--- config.mk ---
export PLATFORM = ihp-sg13g2
export DESIGN_NAME = a2d_sampler
export DESIGN_NICKNAME = d
export VERILOG_FILES = /design/src/rtl/a2d_sampler.sv
export SDC_FILE = /design/constraint.sdc
export NUM_CORES = 1
export LEC_CHECK = 0
export BUFFER_PORTS_ARGS = -buffer_cell sg13g2_buf_2
export CAP_MARGIN = 20
export CORE_ASPECT_RATIO = 0.5
export CORE_MARGIN = 17
export CORE_UTILIZATION = 45
export CTS_CLUSTER_SIZE = 4
export DETAILED_ROUTE_END_ITERATION = 7
export PLACE_DENSITY = 0.66
export SETUP_SLACK_MARGIN = 0.3
export SYNTH_ARGS = -nofsm -noshare
export SYNTH_HDL_FRONTEND = slang
export SYNTH_SLANG_ARGS = --single-unit
--- constraint.sdc ---
create_clock -name clk -period 2.34 [get_ports clk]
set_clock_uncertainty 0.2 [all_clocks]
set_input_delay 0.468 -clock clk [delete_from_list [all_inputs] [get_ports clk]]
set_output_delay 0.468 -clock clk [all_outputs]
set_load 0.005 [all_outputs]
--- src/rtl/a2d_sampler.sv ---
// Initiator for the A2D strt/chnl/cmplt handshake: paces conversions, averages blocks of
// 2**AVG_LOG2 samples alternately on CH0 (temp) and CH1 (press), and flags timeouts.
module a2d_sampler #(
  parameter int AVG_LOG2 = 2,
  parameter int IVL_W    = 16,
  parameter int TIMEOUT  = 31
) (
  input  logic             clk,
  input  logic             rst_n,
  input  logic             en,
  input  logic [IVL_W-1:0] interval,
  output logic             strt,
  output logic             chnl,
  input  logic             cmplt,
  input  logic [15:0]      a2d,
  output logic [15:0]      temp,
  output logic [15:0]      press,
  output logic             temp_vld,
  output logic             press_vld,
  output logic             tmo_err
);

  localparam int ACC_W = 16 + AVG_LOG2;
  localparam int WT_W  = $clog2(TIMEOUT + 1);

  typedef enum logic [1:0] {IDLE, START, WAIT} state_t;

  state_t              state;
  logic [IVL_W-1:0]    idle_cnt;
  logic [WT_W-1:0]     wait_cnt;
  logic [AVG_LOG2-1:0] smp_cnt;
  logic [ACC_W-1:0]    acc;
  logic [ACC_W-1:0]    sum;
  logic                blk_last;

  // sum includes the sample being accepted, so the average is published the cycle after cmplt
  assign sum      = acc + ACC_W'(a2d);
  assign blk_last = &smp_cnt;

  always_ff @(posedge clk or negedge rst_n) begin
    if (!rst_n) begin
      state     <= IDLE;
      idle_cnt  <= '0;
      wait_cnt  <= '0;
      smp_cnt   <= '0;
      acc       <= '0;
      strt      <= 1'b0;
      chnl      <= 1'b0;
      temp      <= '0;
      press     <= '0;
      temp_vld  <= 1'b0;
      press_vld <= 1'b0;
      tmo_err   <= 1'b0;
    end else begin
      strt      <= 1'b0;
      temp_vld  <= 1'b0;
      press_vld <= 1'b0;
      tmo_err   <= 1'b0;
      case (state)
        IDLE: begin
          if (!en) begin
            idle_cnt <= '0;
          end else if (idle_cnt >= interval) begin
            // counter is cleared on exit so it starts from zero on the next IDLE entry
            idle_cnt <= '0;
            strt     <= 1'b1;
            state    <= START;
          end else begin
            idle_cnt <= idle_cnt + 1'b1;
          end
        end
        START: begin
          wait_cnt <= '0;
          state    <= WAIT;
        end
        WAIT: begin
          wait_cnt <= wait_cnt + 1'b1;
          if (cmplt) begin
            state <= IDLE;
            if (blk_last) begin
              if (chnl) begin
                press     <= sum[15+AVG_LOG2:AVG_LOG2];
                press_vld <= 1'b1;
              end else begin
                temp     <= sum[15+AVG_LOG2:AVG_LOG2];
                temp_vld <= 1'b1;
              end
              acc     <= '0;
              smp_cnt <= '0;
              chnl    <= ~chnl;
            end else begin
              acc     <= sum;
              smp_cnt <= smp_cnt + 1'b1;
            end
          end else if (wait_cnt == WT_W'(TIMEOUT)) begin
            // abandon the whole block; channel stays so the block restarts cleanly
            tmo_err <= 1'b1;
            acc     <= '0;
            smp_cnt <= '0;
            state   <= IDLE;
          end
        end
        default: state <= IDLE;
      endcase
    end
  end

endmodule
==> flow_summary.yaml, run 1 <==
outcome:
  status: "finished, violations left"
  violations: "fanout limit"
synth:
  synthTopCellsByArea: "dfrbpq_1 (46%), o21ai_1 (8.2%), nand2_1 (4.9%)"
  yosys_warnings: 1
  post_synth_num_cell_types: 36
  synth_area_leader_cell: "dfrbpq_1"
  synthCells: 549
  synth_nets: 585
  synth_top_cell_area_share: 0.459
  ys_seq_area_frac: 0.459
  synth-seq-cells: 80
  synth_area_um2: 8540
  synthFlopType: "dfrbpq_1"
  avgSynthCellArea_um2: 15.5
grt:
  grt-ovfl-total: 0
  grt_pass1_wl_um: 24500
  grt_max_degree: 17
  grt_antenna_before_repair: 0
  grt_usage: 0.0686
  grt_pass1_vias: 3981
critical_path:
  cp-end-kind: "register"
  reg2reg_depth: 11
  critPathCapture: "acc[17]"
  critical_path_class: "in2reg"
  required_ns: 2.31
  timing.rr.start: "acc[0]"
  arrival_ns: 1.97
  critPathLaunch: "a2d[0]"
  r2r-end: "acc[17]"
  reg2reg_slack_ns: 0.37
  crit_fanout: 8
  crit_path_start_kind: "input port"
cts:
  path_clk_slew_ns: 0.03
  cts.path.max_buffers: 2
  cts-buffers-inserted: 17
  cts_sinks: 80
  cts_tree: "built"
  h-tree-depth: 4
  clock_latency_ns: 0.29
  clock_tree.root_cell: "buf_8"
sta:
  rsz0062_at_grt: "true"
  clock.fmax_mhz: 500
  fin_crit_ns: 2.00
  fin_ws_ns: 0.338
  fin_tns_setup_ns: 0
  setup-violations-final: 0
  slew_violations: 0
  hold_ws_ns: 0.0788
  hold_viol: 0
  finalCritPeriodShare: 0.855
  worst_pin_slew_ns: 0.429
  slew_headroom: 0.829
  drv_fanout: 1
route:
  wl_per_cell_um: 23.8
  wl_um: 15600
  postRouteAntennaNets: 0
  vias: 4008
  wl_metal4_um: 284
  drtPass1Iterations: 4
  dr_wl_metal3_um: 6780
  drc_errors: 0
  via_per_inst: 6.11
  routedLengthmetal2_um: 8530
  drtIter0Drc: 187
placement:
  place_inst: 619
  dp_hpwl_um: 11700
  place.gp.congestion: 0.486
  placed_area_um2: 9020
  place_ws_ns: 0.0676
  io_buffers: 72
pwr:
  ir_drop_mv: 18.1
  finalPower_mw: 4.36
  leakage_nw: 575
  p_per_area_nw_per_um2: 435
cells_and_area:
  final_area_um2: 10000
  ff_latch_area_um2: 3940
  antenna_cells: 0
  fin_nets: 694
  area_delta_synth_final_pct: 17.5
  final_util: 0.546
  multi_input_area_um2: 4040
  layoutNonFillerInstCount: 656
  drive_gt1_frac: 0.180
  fillers: 1061
floorplan:
  io_pins: 73
  die-area_um2: 30100
  num_rows: 25
  fp.dieW_um: 229
  fp.dieH_um: 131
  n_tap_cell: 0
  start_util: 0.465
  core_area_um2: 18400
hold_path:
  hold_path_class: "reg2reg"
  min_from: "temp[8]"
job:
  max_cap_viol_count: 0
==> synth_stat cells, drive strengths merged, types with 11 or more instances <==
library cell  number
buf               38
nand2             58
nand3             18
dfrbpq            80
inv               30
mux2              11
xor2              14
xnor2             29
a21oi             29
nor2              50
a221oi            11
o21ai             77
nand2b            19
a21o              13
nor3              16
==> power breakdown <==
part,switching (mW),internal (mW)
registers,0.123,2.06
clock network,0.436,1.02
logic,0.401,0.314
==> flip-flops by register name (all words and copies together), names as in the netlist <==
register,flops
press,16
strt,1
press_vld,1
temp,16
smp_cnt,2
wait_cnt,5
temp_vld,1
state,2
tmo_err,1
chnl,1
idle_cnt,16
acc,18
==> routing by layer <==
metal / up-vias / share of wire / track usage
Metal1: 2129 / - / -
Metal2: 1827 / 0.55 / 0.164
Metal3: 52 / 0.43 / 0.115
Metal4: 0 / 0.018 / 0
Metal5: - / 0 / 0
==> placed cells by master, fill, tap and decap left out, drive strengths merged, types with 9 or more instances in the layout <==
cell and count:
nor2b 10, a21o 13, nor3 16, nand3 18, nor2 50, a221oi 11, nand2 58, buf 145
dfrbpq 80, xor2 14, inv 30, o21ai 77, or2 9, nand2b 19, xnor2 29, mux2 11
a21oi 29
==> cell families (layout without fill, tap and decap cells) <==
logic type                count (synthesis)  count (layout)  share of synthesized area
AOI/OAI and AO/OA                       138             138                      0.161
xor gates and xnor gates                 43              43                     0.0731
buffers and inverters                    68             175                     0.0706
DFF                                      80              80                      0.459
muxes                                    11              11                     0.0234
and+or+nand+nor                         209             209                      0.213
==> critical path, stage by stage <==
cell and delay, ns:
buf_16 0.06, a21o_1 0.12, a221oi_1 0.22, nor2b_2 0.11
a221oi_1 0.17, nor3_2 0.10, a221oi_1 0.12, nor2_2 0.06
a221oi_1 0.20, buf_4 0.18, nand3b_1 0.08, nand3_1 0.08
==> worst min path at each step <==
stage,endpoint,slack [ns],cells past startpoint
after floorplan,press[0],0.07,2
after global placement,press[8],0.07,2
after detailed placement,temp[8],0.08,2
after CTS,temp[8],0.08,2
after global routing,temp[12],0.09,2
final,temp[8],0.08,2
==> layout make-up <==
class                           count  area share
Clock buffer                       17      0.0747
Timing Repair Buffer              128       0.114
Inverter                           30      0.0165
Multi-Input combinational cell    401       0.402
Sequential cell                    80       0.392
==> timing repair <==
action / in CTS / in global routing
setup buffers: 0 / 20
resized for setup: 0 / 21
hold buffers: 0 / 0
endpoints found under the setup margin: 0 / 23
Power figures use the tool's default switching activity.
==> run 2: changes to the inputs <==
--- a/config.mk
+++ b/config.mk
@@ -10,6 +10,8 @@
 export CORE_ASPECT_RATIO = 0.5
 export CORE_MARGIN = 17
 export CORE_UTILIZATION = 45
+export CTS_BUF_LIST = sg13g2_buf_2 sg13g2_buf_4 sg13g2_buf_8
+export CTS_CLUSTER_DIAMETER = 50
 export CTS_CLUSTER_SIZE = 4
 export DETAILED_ROUTE_END_ITERATION = 7
 export PLACE_DENSITY = 0.66
==> flow_summary.yaml, run 2 (synthesized netlist as in run 1, its figures left out) <==
route:
  via_per_inst: 6.00
  wl_um: 15400
  drc_errors: 0
  postRouteAntennaNets: 0
  dr_wl_metal3_um: 6780
  wl_metal4_um: 157
  vias: 3949
  routedLengthmetal2_um: 8430
  wl_per_cell_um: 23.4
  drtIter0Drc: 162
  drtPass1Iterations: 4
sta:
  clock.fmax_mhz: 488
  setup-violations-final: 0
  finalCritPeriodShare: 0.875
  slew_headroom: 0.850
  rsz0062_at_grt: "true"
  fin_crit_ns: 2.05
  hold_viol: 0
  fin_tns_setup_ns: 0
  drv_fanout: 1
  slew_violations: 0
  worst_pin_slew_ns: 0.375
cells_and_area:
  largest_reg_flops: 18
  final_common_cell: "dfrbpq_1"
  area_delta_synth_final_pct: 14.0
  drive_gt1_frac: 0.170
  multi_input_area_um2: 4040
  layoutNonFillerInstCount: 658
  regMostFlops: "acc"
  ff_latch_area_um2: 3920
  fin_nets: 696
  antenna_cells: 0
  fillers: 1082
  final_cell_mix: "dfrbpq_1 (78), o21ai_1 (77), buf_2 (70)"
critical_path:
  cp-end-kind: "register"
  required_ns: 2.23
  crit_fanout: 8
  cpMaxStageDelayCell: "a221oi_1"
  cpMostUsedCell: "a221oi_1"
  critPathMaxStageDelay_ns: 0.23
  crit_path_start_kind: "input port"
  critPathLaunch: "a2d[0]"
  cp_cell_sequence: "buf_16 > a21o_1 > a221oi_1 > nor2b_2 > a221oi_1 > nor3_2 > a221oi_1 > nor3_1 > a221oi_1 > buf_2 > a21oi_1 > o21ai_1"
  timing.rr.start: "acc[3]"
  critical_path_class: "in2reg"
  arrival_ns: 1.94
floorplan:
  n_tap_cell: 0
  fp.dieH_um: 131
  die-area_um2: 30100
  fp.dieW_um: 229
  core_area_um2: 18400
  num_rows: 25
  start_util: 0.465
  io_pins: 73
placement:
  dp_hpwl_um: 11700
  io_buffers: 72
  place.gp.congestion: 0.486
  place_inst: 619
pwr:
  leakage_nw: 583
  ir_drop_mv: 6.71
  p_per_area_nw_per_um2: 388
hold_path:
  min_from: "temp[8]"
  hold_path_class: "reg2reg"
outcome:
  violations: "fanout limit"
  status: "finished, violations left"
cts:
  cts-buffers-inserted: 17
  cts_sinks: 80
  h-tree-depth: 4
  clock_tree.root_cell: "buf_8"
  clock_latency_ns: 0.23
  cts_hold_buf: 0
  path_clk_slew_ns: 0.03
  cts_tree: "built"
  cts.path.max_buffers: 2
grt:
  grt-ovfl-total: 0
  grt_pass1_wl_um: 24400
  grt_pass1_vias: 3970
  grt_usage: 0.0682
  grt_max_degree: 17
  grt_antenna_before_repair: 0
job:
  max_cap_viol_count: 0
-- run 2: cell count changes in the layout (fill, tap and decap cells not counted) --
cell	change
dfrbpq_2	-7
buf_1	+1
buf_16	-15
buf_8	+17
dfrbpq_1	+7
buf_2	-1
-- run 2: layer usage --
metal   GRT usage  part of all wire  up-vias
Metal1          -                 -     2136
Metal2      0.162              0.55     1782
Metal3      0.116              0.44       31
Metal4          0             0.010        0
Metal5          0                 0        -
-- run 2: cell type report --
type / instances / share of cell area
Sequential cell: 80 / 0.403
Inverter: 30 / 0.0170
Timing Repair Buffer: 130 / 0.124
Multi-Input combinational cell: 401 / 0.415
Clock buffer: 17 / 0.0412
-- run 2: power by group --
| part | total (mW) | switching, mW | internal [mW] |
|---|---|---|---|
| registers | 2.18 | 0.122 | 2.06 |
| clock network | 0.875 | 0.346 | 0.528 |
| logic | 0.725 | 0.400 | 0.325 |
| total | 3.78 | 0.869 | 2.91 |
-- run 2: worst max-delay path: cells and delay by family --
| kind | cells | cell delay [ns] |
|---|---|---|
| AOI/OAI and AO/OA | 7 | 0.98 |
| and+or+nand+nor | 3 | 0.27 |
| buffers and inverters | 2 | 0.23 |
-- run 2: timing repair --
| item | in CTS | in global routing |
|---|---|---|
| setup endpoints to repair | 2 | 24 |
| resized for setup | 1 | 18 |
| setup buffers | 3 | 19 |
| hold endpoints to repair | 0 | 0 |
| pin swaps | 5 | 17 |
| cloned | 0 | 0 |
-- run 2: metrics by stage --
| stage | worst slack (ns) | hold WS [ns] | utilization | total power [mW] | instance area, um^2 |
|---|---|---|---|---|---|
| CTS | 0.300 | 0.0837 | 0.514 | 3.76 | 9450 |
| finish | 0.292 | 0.0792 | 0.530 | 3.78 | 9740 |
| global route | 0.161 | 0.0951 | 0.530 | 3.96 | 9740 |
| detailed placement | 0.0676 | 0.0757 | 0.491 | 2.86 | 9020 |
| floorplan | 0.291 | 0.0702 | - | 2.72 | 8570 |
| global placement | 0.0359 | 0.0726 | 0.491 | 2.85 | 9020 |
-- run 2: worst paths after layout --
kind	end	slack [ns]	depth (start not counted)
setup / recovery	acc[16]	0.29	12
hold reg to reg	temp[8]	0.08	2
max in group asynchronous	temp[10]	1.15	3
min in group asynchronous	press[5]	0.24	1
hold / removal	temp[8]	0.08	2
setup reg to reg	acc[16]	0.35	11
==> run 3: changes to the inputs <==
--- a/config.mk
+++ b/config.mk
@@ -10,7 +10,7 @@
 export CORE_ASPECT_RATIO = 0.5
 export CORE_MARGIN = 17
 export CORE_UTILIZATION = 45
-export CTS_BUF_LIST = sg13g2_buf_2 sg13g2_buf_4 sg13g2_buf_8
+export CTS_BUF_LIST = sg13g2_buf_4
 export CTS_CLUSTER_DIAMETER = 50
 export CTS_CLUSTER_SIZE = 4
 export DETAILED_ROUTE_END_ITERATION = 7
==> flow_summary.yaml, run 3 (synthesized netlist as in run 1, its figures left out) <==
sta:
  finalCritPeriodShare: 0.883
  fin_crit_ns: 2.07
  fin_tns_setup_ns: 0
  worst_pin_slew_ns: 0.382
  slew_violations: 0
  hold_ws_ns: 0.0837
  rsz0062_at_grt: "true"
  clock.fmax_mhz: 484
  drv_fanout: 1
  hold_viol: 0
  slew_headroom: 0.848
  setup-violations-final: 0
hold_path:
  min_from: "temp[8]"
  hold_path_class: "reg2reg"
critical_path:
  cpLargestDelayFamily: "compound AO/OA/AOI/OAI gates"
  cp_cell_sequence: "buf_2 > a21o_1 > a221oi_1 > nor2b_2 > a221oi_1 > nor3_2 > buf_1 > a221oi_1 > nor2_2 > a221oi_1 > buf_2 > a21oi_1 > o21ai_1"
  crit_buf_inv: 3
  cpMostUsedCell: "a221oi_1"
  timing.rr.start: "acc[1]"
  arrival_ns: 2.03
  required_ns: 2.31
  cpMaxStageDelayCell: "a221oi_1"
  critPathLaunch: "a2d[0]"
  crit_fanout: 8
  crit_path_start_kind: "input port"
  critPathMaxStageDelay_ns: 0.22
  critical_path_class: "in2reg"
  cp-end-kind: "register"
route:
  via_per_inst: 6.06
  postRouteAntennaNets: 0
  wl_per_cell_um: 23.3
  vias: 3985
  drtIter0Drc: 210
  drc_errors: 0
  wl_um: 15300
  drtPass1Iterations: 4
placement:
  dp_hpwl_um: 11700
  place_inst: 619
  io_buffers: 72
  place.gp.congestion: 0.486
  placed_area_um2: 9020
outcome:
  status: "finished, violations left"
  violations: "fanout limit"
cts:
  clock_latency_ns: 0.29
  cts.path.max_buffers: 2
  h-tree-depth: 4
  path_clk_slew_ns: 0.05
  clock_tree.root_cell: "buf_4"
  cts_hold_buf: 0
  cts_sinks: 80
  cts_tree: "built"
  cts-buffers-inserted: 17
cells_and_area:
  final_area_um2: 9500
  regMostFlops: "acc"
  antenna_cells: 0
  largest_reg_flops: 18
  fin_nets: 696
  final_common_cell: "o21ai_1"
  drive_gt1_frac: 0.182
  area_delta_synth_final_pct: 11.3
  final_cell_mix: "o21ai_1 (77), buf_2 (76), dfrbpq_1 (71)"
  layoutNonFillerInstCount: 658
pwr:
  leakage_nw: 588
  clkPwrFrac: 0.165
  finalPower_mw: 3.47
  p_int_mw: 2.64
  p_seq_frac: 0.628
  swShare: 0.239
  p_per_area_nw_per_um2: 365
  switchingPower_uw: 829
  pwr-share-comb: 0.207
  ir_drop_mv: 5.47
job:
  max_cap_viol_count: 0
grt:
  grt_usage: 0.0683
  grt-ovfl-total: 0
  grt_antenna_before_repair: 0
  grt_max_degree: 17
  grt_pass1_vias: 3968
  grt_pass1_wl_um: 24400
floorplan:
  io_pins: 73
  n_tap_cell: 0
  start_util: 0.465
  core_area_um2: 18400
  die-area_um2: 30100
  fp.dieH_um: 131
  num_rows: 25
  fp.dieW_um: 229
==> run 3: changes by cell type in the layout (fill, tap and decap cells not counted) <==
cell / before / now
buf_16: 2 / 0
buf_1: 53 / 52
a21oi_1: 27 / 28
buf_8: 20 / 2
nand2b_1: 19 / 18
buf_2: 70 / 76
buf_4: 2 / 17
a21oi_2: 2 / 1
dfrbpq_2: 2 / 9
nand2b_2: 0 / 1
dfrbpq_1: 78 / 71
==> run 3: timing repair <==
item                                    CTS  global route
gates resized for setup                   0            18
endpoints found under the setup margin    0            23
endpoints found under the hold margin     0             0
setup buffers                             0            22
==> run 3: power groups by stage <==
stage	clock network, mW	registers, mW	logic (mW)
global route	0.641	2.20	0.804
detailed placement	0	2.19	0.672
CTS	0.591	2.17	0.676
global placement	0	2.19	0.660
floorplan	0	2.12	0.597
finish	0.573	2.18	0.717
==> run 3: cell type report <==
| cell class | count | area, um^2 |
|---|---|---|
| Clock buffer | 17 | 247 |
| Multi-Input combinational cell | 401 | 4040 |
| Inverter | 30 | 165 |
| Timing Repair Buffer | 130 | 1110 |
| Sequential cell | 80 | 3940 |
| Fill cell | 1109 | 8870 |
==> run 3: tightest hold or removal path, stage by stage, from the launching register on <==
cell      delay (ns)
dfrbpq_1        0.18
nand2_1         0.03
o21ai_1         0.04
==> run 3: worst paths after layout <==
kind / endpoint / slack, ns / depth (start not counted)
min reg2reg: temp[8] / 0.08 / 2
max in group asynchronous: temp[10] / 1.20 / 3
min in group asynchronous: press[5] / 0.17 / 1
min: temp[8] / 0.08 / 2
max reg2reg: acc[16] / 0.31 / 12
max: acc[16] / 0.27 / 13
==> run 3: metal layers <==
layer,vias up,routed length (um),global-route usage
Metal3,41,6730,0.116
Metal5,-,0,0
Metal2,1812,8390,0.162
Metal4,0,228,0
Metal1,2132,-,-
==> run 3: through the flow <==
stage	worst slack (ns)	util
3_5_place_dp	0.0676	0.491
2_1_floorplan	0.291	-
3_3_place_gp	0.0359	0.491
4_1_cts	0.325	0.505
5_1_grt	0.184	0.517
6_report	0.274	0.517
